File: src/rtl/uart_pkg.sv
// Shared types, constants and helpers for the UART transmitter.
package uart_pkg;

    localparam int unsigned DATA_BITS = 8;
    localparam int unsigned IDX_W     = 3;

    localparam int unsigned PARITY_NONE = 0;
    localparam int unsigned PARITY_EVEN = 1;
    localparam int unsigned PARITY_ODD  = 2;

    typedef enum logic [2:0] {
        ST_IDLE   = 3'd0,
        ST_START  = 3'd1,
        ST_DATA   = 3'd2,
        ST_PARITY = 3'd3,
        ST_STOP   = 3'd4
    } state_t;

    // Ceiling log2; returns 0 for inputs of 0 or 1.
    function automatic int unsigned clog2(input int unsigned value);
        int unsigned res;
        res = 0;
        for (int i = 0; i < 32; i++) begin
            if ((64'(1) << i) < 64'(value)) begin
                res = 32'(i + 1);
            end
        end
        return res;
    endfunction

endpackage

File: src/rtl/uart_baud_gen.sv
// Bit-period counter: counts 0..DIV-1, reloads on restart, flags the last cycle of each bit.
module uart_baud_gen
    import uart_pkg::*;
#(
    parameter int unsigned DIV = 16
) (
    input  logic clkin,
    input  logic rst_n,
    input  logic restart,
    output logic bit_end,
    output logic bit_pre_end_c
);

    localparam int unsigned CNT_W = (clog2(DIV) < 1) ? 1 : clog2(DIV);
    localparam logic [CNT_W-1:0] CNT_LAST = CNT_W'(DIV - 1);
    localparam logic [CNT_W-1:0] CNT_PRE  = CNT_W'(DIV - 2);

    logic [CNT_W-1:0] r_cnt;
    logic             r_bit_end;

    // Free-running bit counter; a restart aligns the first bit of a frame to the accept edge.
    always_ff @(posedge clkin or negedge rst_n) begin
        if (!rst_n) begin
            r_cnt     <= '0;
            r_bit_end <= 1'b0;
        end else begin
            if (restart || (r_cnt == CNT_LAST)) begin
                r_cnt <= '0;
            end else begin
                r_cnt <= r_cnt + CNT_W'(1);
            end
            r_bit_end <= !restart && (r_cnt == CNT_PRE);
        end
    end

    assign bit_end       = r_bit_end;
    assign bit_pre_end_c = (r_cnt == CNT_PRE);

endmodule

File: src/rtl/uart_tx.sv
// UART transmitter: 8 data bits LSB first, optional parity, one or two stop bits.
module uart_tx
    import uart_pkg::*;
#(
    parameter int unsigned CLK_FREQ  = 100_000_000,
    parameter int unsigned BAUD_RATE = 115_200,
    parameter int unsigned PARITY    = 0,
    parameter int unsigned STOP_BITS = 1
) (
    input  logic                 clkin,
    input  logic                 rst_n,
    input  logic [DATA_BITS-1:0] tx_data,
    input  logic                 tx_valid,
    output logic                 tx_ready,
    output logic                 tx,
    output logic                 tx_busy,
    output logic                 tx_done
);

    localparam int unsigned DIV       = CLK_FREQ / BAUD_RATE;
    localparam logic        PAR_INV   = (PARITY == PARITY_ODD);
    localparam logic [IDX_W-1:0] IDX_LAST_DATA = IDX_W'(DATA_BITS - 1);
    localparam logic [IDX_W-1:0] IDX_LAST_STOP = IDX_W'(STOP_BITS - 1);

    // Reject parameter combinations the framing cannot support.
    if (DIV < 2) begin : g_bad_div
        $error("uart_tx: CLK_FREQ/BAUD_RATE must be at least 2");
    end
    if (PARITY > PARITY_ODD) begin : g_bad_parity
        $error("uart_tx: PARITY must be 0, 1 or 2");
    end
    if ((STOP_BITS != 1) && (STOP_BITS != 2)) begin : g_bad_stop
        $error("uart_tx: STOP_BITS must be 1 or 2");
    end

    state_t                 r_state;
    state_t                 w_state_next;
    logic [DATA_BITS-1:0]   r_shift;
    logic [DATA_BITS-1:0]   w_shift_next;
    logic [IDX_W-1:0]       r_bit_idx;
    logic [IDX_W-1:0]       w_bit_idx_next;
    logic                   r_par;
    logic                   w_par_next;
    logic                   r_tx;
    logic                   r_ready;
    logic                   r_busy;
    logic                   r_done;
    logic                   w_tx_next;
    logic                   w_done_next;
    logic                   w_accept;
    logic                   w_bit_end;
    logic                   w_pre_end;
    logic                   w_last_stop;

    assign w_accept    = tx_valid && r_ready;
    assign w_last_stop = (r_bit_idx == IDX_LAST_STOP);

    uart_baud_gen #(
        .DIV (DIV)
    ) u_baud (
        .clkin         (clkin),
        .rst_n         (rst_n),
        .restart       (w_accept),
        .bit_end       (w_bit_end),
        .bit_pre_end_c (w_pre_end)
    );

    // State register.
    always_ff @(posedge clkin or negedge rst_n) begin
        if (!rst_n) begin
            r_state <= ST_IDLE;
        end else begin
            r_state <= w_state_next;
        end
    end

    // Next-state logic: each non-idle state advances on the end of its bit period.
    always_comb begin
        w_state_next = r_state;
        case (r_state)
            ST_IDLE: begin
                if (w_accept) w_state_next = ST_START;
            end
            ST_START: begin
                if (w_bit_end) w_state_next = ST_DATA;
            end
            ST_DATA: begin
                if (w_bit_end && (r_bit_idx == IDX_LAST_DATA)) begin
                    w_state_next = (PARITY != PARITY_NONE) ? ST_PARITY : ST_STOP;
                end
            end
            ST_PARITY: begin
                if (w_bit_end) w_state_next = ST_STOP;
            end
            ST_STOP: begin
                if (w_bit_end && w_last_stop) w_state_next = ST_IDLE;
            end
            default: w_state_next = ST_IDLE;
        endcase
    end

    // Output and datapath next values; outputs are looked ahead one cycle so they can be registered.
    always_comb begin
        w_shift_next   = r_shift;
        w_bit_idx_next = r_bit_idx;
        w_par_next     = r_par;
        w_tx_next      = 1'b1;
        w_done_next    = 1'b0;

        if (w_accept) begin
            w_shift_next   = tx_data;
            w_bit_idx_next = '0;
            w_par_next     = 1'b0;
        end else if (w_bit_end) begin
            if (r_state == ST_DATA) begin
                w_shift_next   = r_shift >> 1;
                w_par_next     = r_par ^ r_shift[0];
                w_bit_idx_next = (r_bit_idx == IDX_LAST_DATA) ? '0 : r_bit_idx + IDX_W'(1);
            end else if (r_state == ST_STOP) begin
                w_bit_idx_next = w_last_stop ? '0 : r_bit_idx + IDX_W'(1);
            end
        end

        case (w_state_next)
            ST_START:  w_tx_next = 1'b0;
            ST_DATA:   w_tx_next = w_shift_next[0];
            ST_PARITY: w_tx_next = w_par_next ^ PAR_INV;
            default:   w_tx_next = 1'b1;
        endcase

        // Pre-end of the last stop bit means the next cycle is the final cycle of the frame.
        w_done_next = (r_state == ST_STOP) && w_last_stop && w_pre_end;
    end

    // Datapath and output registers.
    always_ff @(posedge clkin or negedge rst_n) begin
        if (!rst_n) begin
            r_shift   <= '0;
            r_bit_idx <= '0;
            r_par     <= 1'b0;
            r_tx      <= 1'b1;
            r_ready   <= 1'b1;
            r_busy    <= 1'b0;
            r_done    <= 1'b0;
        end else begin
            r_shift   <= w_shift_next;
            r_bit_idx <= w_bit_idx_next;
            r_par     <= w_par_next;
            r_tx      <= w_tx_next;
            r_ready   <= (w_state_next == ST_IDLE);
            r_busy    <= (w_state_next != ST_IDLE);
            r_done    <= w_done_next;
        end
    end

    assign tx       = r_tx;
    assign tx_ready = r_ready;
    assign tx_busy  = r_busy;
    assign tx_done  = r_done;

endmodule

File: config.mk
export PLATFORM = asap7
export DESIGN_NAME = uart_tx
export DESIGN_NICKNAME = d
export VERILOG_FILES = /design/src/rtl/uart_pkg.sv /design/src/rtl/uart_baud_gen.sv /design/src/rtl/uart_tx.sv
export SDC_FILE = /design/constraint.sdc
export NUM_CORES = 1
export LEC_CHECK = 0
export ABC_AREA = 1
export BUFFER_PORTS_ARGS = -buffer_cell BUFx2_ASAP7_75t_R
export CAP_MARGIN = 5
export CORE_MARGIN = 1
export CORE_UTILIZATION = 30
export CORNER = BC
export DETAILED_ROUTE_END_ITERATION = 6
export GPL_ROUTABILITY_DRIVEN = 0
export PLACE_DENSITY_LB_ADDON = 0.12
export SYNTH_ARGS = -nofsm -noshare
export SYNTH_HDL_FRONTEND = slang
export SYNTH_HIERARCHICAL = 1
export SYNTH_MINIMUM_KEEP_SIZE = 0
export SYNTH_SLANG_ARGS = --single-unit
export TNS_END_PERCENT = 1
File: constraint.sdc
# times in ps, capacitances in fF
create_clock -name clkin -period 395 [get_ports clkin]
set_input_delay 0 -clock clkin [delete_from_list [all_inputs] [get_ports clkin]]
set_output_delay 0 -clock clkin [all_outputs]
set_load 2 [all_outputs]
Word-level counts from Yosys, hierarchy flattened --
Cells that the tools add are included.
Operators by class: div/mod/pow operators 0, reductions and logical operators 17, shift operators 0, order comparisons 0, eq/ne operators 10, multipliers 0, muxes and demuxes 20, bitwise gates (word level) 1, add/sub/neg operators 2
Operators with widths (number):
- two-way mux 3 bit | 11
- two-way mux 8 bit | 3
- equality test 10 bit (second input constant) | 2
- one-hot mux 3 bit (5 select lines) | 1
- equality test 3 x 2 -> 1 bit (second input constant) | 4
- adder 10 x 1 -> 10 bit (second input constant) | 1
- two-way mux 10 bit | 1
- zero test 3 bit | 3
- equality test 3 x 1 -> 1 bit (second input constant) | 2
- equality test 3 bit (second input constant) | 2
- logical AND 1 bit | 6
- nonzero test 3 bit | 2
- AND reduction 2 bit | 2
- nonzero test 2 bit | 2
- adder 3 x 1 -> 3 bit (second input constant) | 1
- two-way mux 1 bit | 3
- one-hot mux 1 bit (3 select lines) | 1
- zero test 1 bit | 1
- logical OR 1 bit | 1
- bitwise XOR 1 bit | 1
Storage, ports and cells: word-level logic and storage cells 61, memories kept 0, flip-flop bits (word level) 30, bits in writable memories 0, memory bits (read-only) 0, output and inout bits 4, bits in latches 0, bits of input ports 11

Longest topological paths before layout --
Gate-level depths: netlist of run 1.
word-level depth 6, gate-level depth with buffers 10, depth with buffers taken out 9

Hierarchy --
The synthesis of run 1 kept the hierarchy.
Modules (own cells, without submodules):
- uart_tx | cells an instance 113, seq. area each 7.203 µm², area each 15.907 µm², times used 1
- uart_baud_gen | cells an instance 69, seq. area each 4.170 µm², area each 9.769 µm², times used 1

Worst setup path before layout of run 1 --
No wires, ideal clock.
kind register -> register, start register u_baud.r_bit_end, in the netlist u_baud/bit_end, end register r_bit_idx[0], stages on the path, launching flop included 10, path slack 219.9 ps, arrival time 160.4 ps, buffers on the path 1, period minus slack after synthesis 175.1 ps, required time 380.3 ps, library setup time 14.7 ps, cell sequence DFFASRHQNx1 -> INVx1 -> BUFx6f -> INVx4 -> NOR2x2 -> NAND2x2 -> NAND2x2 -> AOI21x1 -> NAND2x1 -> OA21x2
Between the ends: cells in the longest elaborated chain, start to end 2
Ends and longest elaborated chain:
- start: declaration | line uart_baud_gen.sv:19 | logic r_bit_end;
- start signal: assignment | line uart_baud_gen.sv:32 | r_bit_end <= !restart && (r_cnt == CNT_PRE);
- nonzero test 2 bit (no line)
- AND reduction 2 bit (no line)
- end signal: assignment | line uart_tx.sv:147 | r_bit_idx <= w_bit_idx_next;
- end: declaration | line uart_tx.sv:40 | logic [IDX_W-1:0] r_bit_idx;
No other way between the ends. A chain may end at the register's enable or synchronous reset.

Worst setup path after layout of run 1 --
Same ends and word-level chain as after synthesis.

==> results of run 1 <==
synth_stat cells:
library cell / instances / area (um2)
INVx1: 30 / 1.31
NAND2x2: 3 / 0.437
NAND2x1: 21 / 1.84
INVx4: 1 / 0.0875
AND3x1: 7 / 0.612
NOR2x2: 4 / 0.583
BUFx6f: 2 / 0.292
DFFASRHQNx1: 30 / 11.4
NOR2x1: 24 / 2.10
NOR3x1: 3 / 0.481
XOR2x2: 4 / 0.642
INVx2: 2 / 0.117
AO21x1: 3 / 0.262
OAI21x1: 14 / 1.63
OA21x2: 2 / 0.204
AOI21x1: 8 / 0.933
OR3x1: 1 / 0.0875
AND2x4: 1 / 0.146
AOI22x1: 6 / 0.875
NAND3x1: 4 / 0.642
TIEHIx1: 2 / 0.0875
INVx8: 1 / 0.146
AND2x2: 9 / 0.787
metrics by stage:
stage | instance area [um2] | total power, mW | util | setup slack [ps] | instances
finish | 32.6 | 0.440 | 0.399 | 195 | 327
floorplan | 26.9 | 0.331 | - | 220 | 210
global placement | 29.6 | 0.353 | 0.361 | 200 | 288
detailed placement | 29.6 | 0.352 | 0.361 | 200 | 288
CTS | 32.6 | 0.445 | 0.399 | 194 | 327
global route | 32.6 | 0.458 | 0.399 | 186 | 327
power groups by stage:
stage	clock (mW)	sequential, mW	combinational [mW]
final	0.0840	0.182	0.174
after global routing	0.0893	0.185	0.183
after CTS	0.0864	0.183	0.175
after detailed placement	0	0.187	0.165
after global placement	0	0.187	0.166
after floorplan	0	0.182	0.149
worst paths after layout:
path | startpoint | to | slack (ps) | cells past startpoint
hold reg to reg | r_shift[2]$_DFFE_PN0P_ | r_shift[2]$_DFFE_PN0P_ | 38 | 1
min in group asynchronous | rst_n | tx$_DFF_PN1_ | 12 | 6
max in group asynchronous | rst_n | tx_busy$_DFF_PN0_ | 341 | 6
setup reg to reg | u_baud/bit_end$_DFF_PN0_ | r_bit_idx[0]$_DFFE_PN0P_ | 195 | 8
setup / recovery | u_baud/bit_end$_DFF_PN0_ | r_bit_idx[0]$_DFFE_PN0P_ | 195 | 8
hold / removal | tx_data[7] | r_shift[7]$_DFFE_PN0P_ | 7 | 5
worst min-delay path: stages:
cell	delay [ps]
BUFx2	10
BUFx2	12
BUFx2	12
AO21x1	14
BUFx2	12
area by class of cell:
type	instances	area, um2	area share
multi-input combinational	114	12.3	0.376
tie	30	1.31	0.0403
clock inverter	2	0.190	0.00581
tap	66	1.92	0.0590
sequential	30	11.4	0.349
timing repair buffer	45	3.28	0.101
inverter	34	1.66	0.0510
clock buffer	6	0.598	0.0183
cells by family (layout without fill, tap and decap cells):
family / count (synthesis) / after routing / share of synthesized area
AOI/OAI and AO/OA: 33 / 33 / 0.152
xor gates and xnor gates: 4 / 4 / 0.0250
buffers and inverters: 36 / 87 / 0.0761
DFF: 30 / 30 / 0.443
other: 2 / 30 / 0.00341
and+or+nand+nor: 77 / 77 / 0.300
layer usage:
layer / share of wire / global-route usage / routed length, um
M2: 0.39 / 0.0812 / 161
M3: 0.52 / 0.0905 / 214
M4: 0.034 / 0.0142 / 14
M5: 0.046 / 0.0208 / 19
M6: 0 / 0 / 0
M7: 0 / 0 / 0
cells in the final DEF, fill, tap and decap left out, types with 3 or more instances in the layout:
| cell type | synthesis | layout |
|---|---|---|
| AO21x1 | 3 | 3 |
| XOR2x2 | 4 | 4 |
| AND2x2 | 9 | 9 |
| BUFx2 | 0 | 50 |
| NOR3x1 | 3 | 3 |
| OAI21x1 | 14 | 14 |
| NOR2x2 | 4 | 4 |
| AOI22x1 | 6 | 6 |
| TIEHIx1 | 2 | 30 |
| INVx1 | 30 | 30 |
| DFFASRHQNx1 | 30 | 30 |
| AOI21x1 | 8 | 8 |
| NOR2x1 | 24 | 24 |
| NAND2x2 | 3 | 3 |
| NAND2x1 | 21 | 21 |
| AND3x1 | 7 | 7 |
| NAND3x1 | 4 | 4 |
sequential cells by signal, indices dropped and copies added (netlist names):
| name | count |
|---|---|
| u_baud/bit_end | 1 |
| r_state | 3 |
| tx_ready | 1 |
| r_bit_idx | 3 |
| tx | 1 |
| u_baud/r_cnt | 10 |
| tx_done | 1 |
| r_shift | 8 |
| r_par | 1 |
| tx_busy | 1 |
timing repair:
item / in CTS / in global routing
gates resized for setup: 0 / 0
endpoints found under the setup margin: 0 / 0
hold endpoints to repair: 40 / 0
hold buffers: 31 / 0
==> metrics.yaml, run 1 <==
fin_nets: 271
path_clk_slew_ps: 26
tightest_slew_ps: 92.2
clock-sinks: 30
synth.distinct_cells: 23
start_util: 0.314
seq_power_share: 0.414
leakagePower_nw: 16.3
synth_area_um2: 25.7
peakVddDrop_v: 0.00243
dr_total_vias: 1636
drtIter0Drc: 15
slowest_delay_ps: 42
nFillCells: 449
finClkSkew_ps: 3.61
layout_worst_path_cycle_share: 0.506
powerDensity_nw_per_um2: 13500
hold_class: "input port to register"
internal-power_uw: 261
cts_max_level: 2
routed_wl_um: 409
synth_seq_cells: 30
grt_pass1_vias: 1582
crit_fanout: 8
track_usage: 0.0424
syn_inst: 182
dr.pass1.iters: 3
p_sw_frac: 0.407
required_ps: 421
crit_top_cell: "NAND2x2"
area_delta_synth_final_pct: 27.0
fmax_mhz: 5000
yosysSeqAreaShare: 0.443
period_needed_ps: 200
grt_pass1_wl_um: 668
drv_cap: 0
wl_per_cell_um: 1.25
num_rows: 33
cts_setup_buffers: 0
start_kind: "register"
max-slew-margin-rel: 0.712
die_x_um: 11.3
worst-path-buf-inv: 2
postRouteAntennaNets: 0
die_h_um: 11.3
finalSetupViolCount: 0
cts_tree: "built"
crit_arrival_ps: 226
crit_family: "simple AND/OR/NAND/NOR gates"
layout-drive-gt1-share: 0.307
grt_remaining_overflow: 0
cts_root_buf: "BUFx2"
p_sw_uw: 179
critPathKind: "register to register"
fp.coreArea_um2: 81.8
die_area_um2: 127
num_io_pins: 15
status: "finished clean"
vias_per_cell: 5.00
hpwl_um: 294
crit_chain: "INVx1 > INVx4 > NOR2x2 > NAND2x2 > NAND2x2 > AOI21x1 > NAND2x1 > OA21x2"
combPwrFrac: 0.395
grt_max_degree: 29
numPortBuffers: 14
numCtsBuffers: 5
end_kind: "register"
slew_violations: 0
drc_errors: 0
rsz0062_at_grt: "false"
crit_path_top_delay_cell: "DFFASRHQNx1"
fin_tns_setup_ps: 0
antenna_cells: 0
clock_path_buffers: 2
avgSynthCellArea_um2: 0.141
power.clock.fraction: 0.191
yosys_warnings: 33
fin_hold_ws_ps: 6.95
hold_violations: 0
insertion_delay_ps: 39
(Power assumes the default switching activity.)
==> run 2, diff against run 1 <==
- clock period: 395 -> 160 ps (I/O delays scaled with it)
==> metrics.yaml, run 2 (synthesis gave the netlist of run 1 again) <==
status: "complete, but fails checks"
violations: "setup timing"
start_kind: "register"
finClkSkew_ps: 2.83
highest_layer: "M5"
numPortBuffers: 14
die_area_um2: 127
grt_pass1_wl_um: 795
nFillCells: 447
hold-path-endpoint: "u_baud/r_cnt[0]$_DFF_PN0_"
rr_endpoint: "tx$_DFF_PN1_"
setup_slack_ps: -5.69
start_util: 0.314
fin_tns_setup_ps: -12.5
power.clock.fraction: 0.139
tightest_slew_ps: 77.2
fin_nets: 294
end_kind: "register"
final_cell_mix: "51 x BUFx2, 30 x DFFASRHQNx1, 30 x TIEHIx1"
wl_m3_um: 231
place_area_um2: 31.5
fin_area_um2: 34.6
grt_max_degree: 23
hold_class: "input port to register"
die_x_um: 11.3
required_ps: 184
cts_tree: "built"
leakagePower_nw: 18.8
reg2reg_from: "r_state[2]$_DFF_PN0_"
p_sw_frac: 0.399
antenna_cells: 0
numCtsBuffers: 5
path_clk_slew_ps: 19
max-slew-margin-rel: 0.759
track_usage: 0.0497
fp.coreArea_um2: 81.8
num_io_pins: 15
clock_path_buffers: 2
clock-sinks: 30
critPathKind: "register to register"
dr.pass1.iters: 3
crit_fanout: 4
die_h_um: 11.3
hold_violations: 0
dr_wl_m4_um: 22
finalSetupViolCount: 9
fmax_mhz: 6040
regArea_um2: 11.4
drc_errors: 0
drv_cap: 0
min_from: "tx_valid"
insertion_delay_ps: 36
area_delta_synth_final_pct: 34.8
combPwrFrac: 0.461
reg2reg_depth: 7
crit_arrival_ps: 190
multi_input_area_um2: 12.4
peakVddDrop_v: 0.00537
slew_violations: 0
regMostFlops: "u_baud/r_cnt"
routed_wl_um: 456
vias_per_cell: 4.97
postRouteAntennaNets: 0
layout-drive-gt1-share: 0.371
wl_m2_um: 185
powerDensity_nw_per_um2: 31600
hpwl_um: 326
p_sw_uw: 437
grt_remaining_overflow: 0
seq_power_share: 0.400
drtIter0Drc: 34
dr_total_vias: 1734
num_rows: 33
grt_pass1_vias: 1782
reg2reg_setup_slack_ps: -6
cts_max_level: 2
cts_root_buf: "BUFx2"
internal-power_uw: 658
period_needed_ps: 166
mostFrequentLayoutCell: "BUFx2"
layout_worst_path_cycle_share: 1.04
rsz0062_at_grt: "true"
reg_top3: "u_baud/r_cnt: 10 flops, r_shift: 8 flops"
wl_per_cell_um: 1.31
largest_register_ffs: 10
hold_path_depth: 4
-- run 2: final cells by class --
| class | count | share of cell area |
|---|---|---|
| repair buffers | 68 | 0.157 |
| multi-input cells | 114 | 0.358 |
| well taps | 66 | 0.0556 |
| flip-flops and latches | 30 | 0.329 |
| inverters | 34 | 0.0484 |
| clock buffers | 7 | 0.0147 |
| tie cells | 30 | 0.0379 |
-- run 2: power by group through the flow --
| stage | clock network [mW] | registers, mW | logic, mW |
|---|---|---|---|
| global route | 0.165 | 0.445 | 0.534 |
| detailed placement | 0 | 0.447 | 0.485 |
| floorplan | 0 | 0.450 | 0.367 |
| finish | 0.152 | 0.438 | 0.505 |
| CTS | 0.157 | 0.439 | 0.508 |
| global placement | 0 | 0.447 | 0.486 |
-- run 2: stage by stage --
step / utilization / hold WS [ps] / power, mW / worst slack, ps / cells
6_report: 0.423 / 3.87 / 1.10 / -5.69 / 349
5_1_grt: 0.423 / 3.33 / 1.14 / -10.3 / 349
4_1_cts: 0.422 / 3.75 / 1.10 / -3.36 / 349
3_5_place_dp: 0.386 / 13.2 / 0.931 / -1.93 / 310
3_3_place_gp: 0.386 / 13.4 / 0.932 / 0.665 / 310
2_1_floorplan: - / -25.8 / 0.817 / -14.5 / 210
-- run 2: routing by layer --
layer	vias to the layer above	GRT usage
M7	-	0
M1	732	-
M3	43	0.104
M6	0	0
M2	946	0.106
M5	0	0.0168
M4	13	0.0152
-- run 2: how the worst max path moves through the flow --
stage	start	endpoint	slack, ps	depth (start not counted)
2_1_floorplan	u_baud/bit_end$_DFF_PN0_	r_bit_idx[0]$_DFFE_PN0P_	-15	9
3_3_place_gp	r_state[2]$_DFF_PN0_	r_bit_idx[0]$_DFFE_PN0P_	0.7	6
3_5_place_dp	r_state[2]$_DFF_PN0_	r_bit_idx[1]$_DFFE_PN0P_	-2	6
4_1_cts	r_state[2]$_DFF_PN0_	tx_busy$_DFF_PN0_	-3	7
5_1_grt	r_state[2]$_DFF_PN0_	tx$_DFF_PN1_	-10	7
6_report	r_state[2]$_DFF_PN0_	tx$_DFF_PN1_	-6	7
-- run 2: critical path, stage by stage, from the launching register on --
cell and delay, ps:
DFFASRHQNx1 53, BUFx3 20, BUFx6f 12, AND3x1 12, AOI21x1 20, BUFx3 19
OAI21x1 8, NAND2x1 8
-- run 2: repair_timing --
| action | CTS | global route |
|---|---|---|
| gates resized for setup | 1 | 3 |
| setup buffers | 2 | 0 |
| hold buffers | 30 | 0 |
| hold endpoints to repair | 32 | 0 |
| setup endpoints to repair | 11 | 20 |
| pin swaps | 1 | 3 |
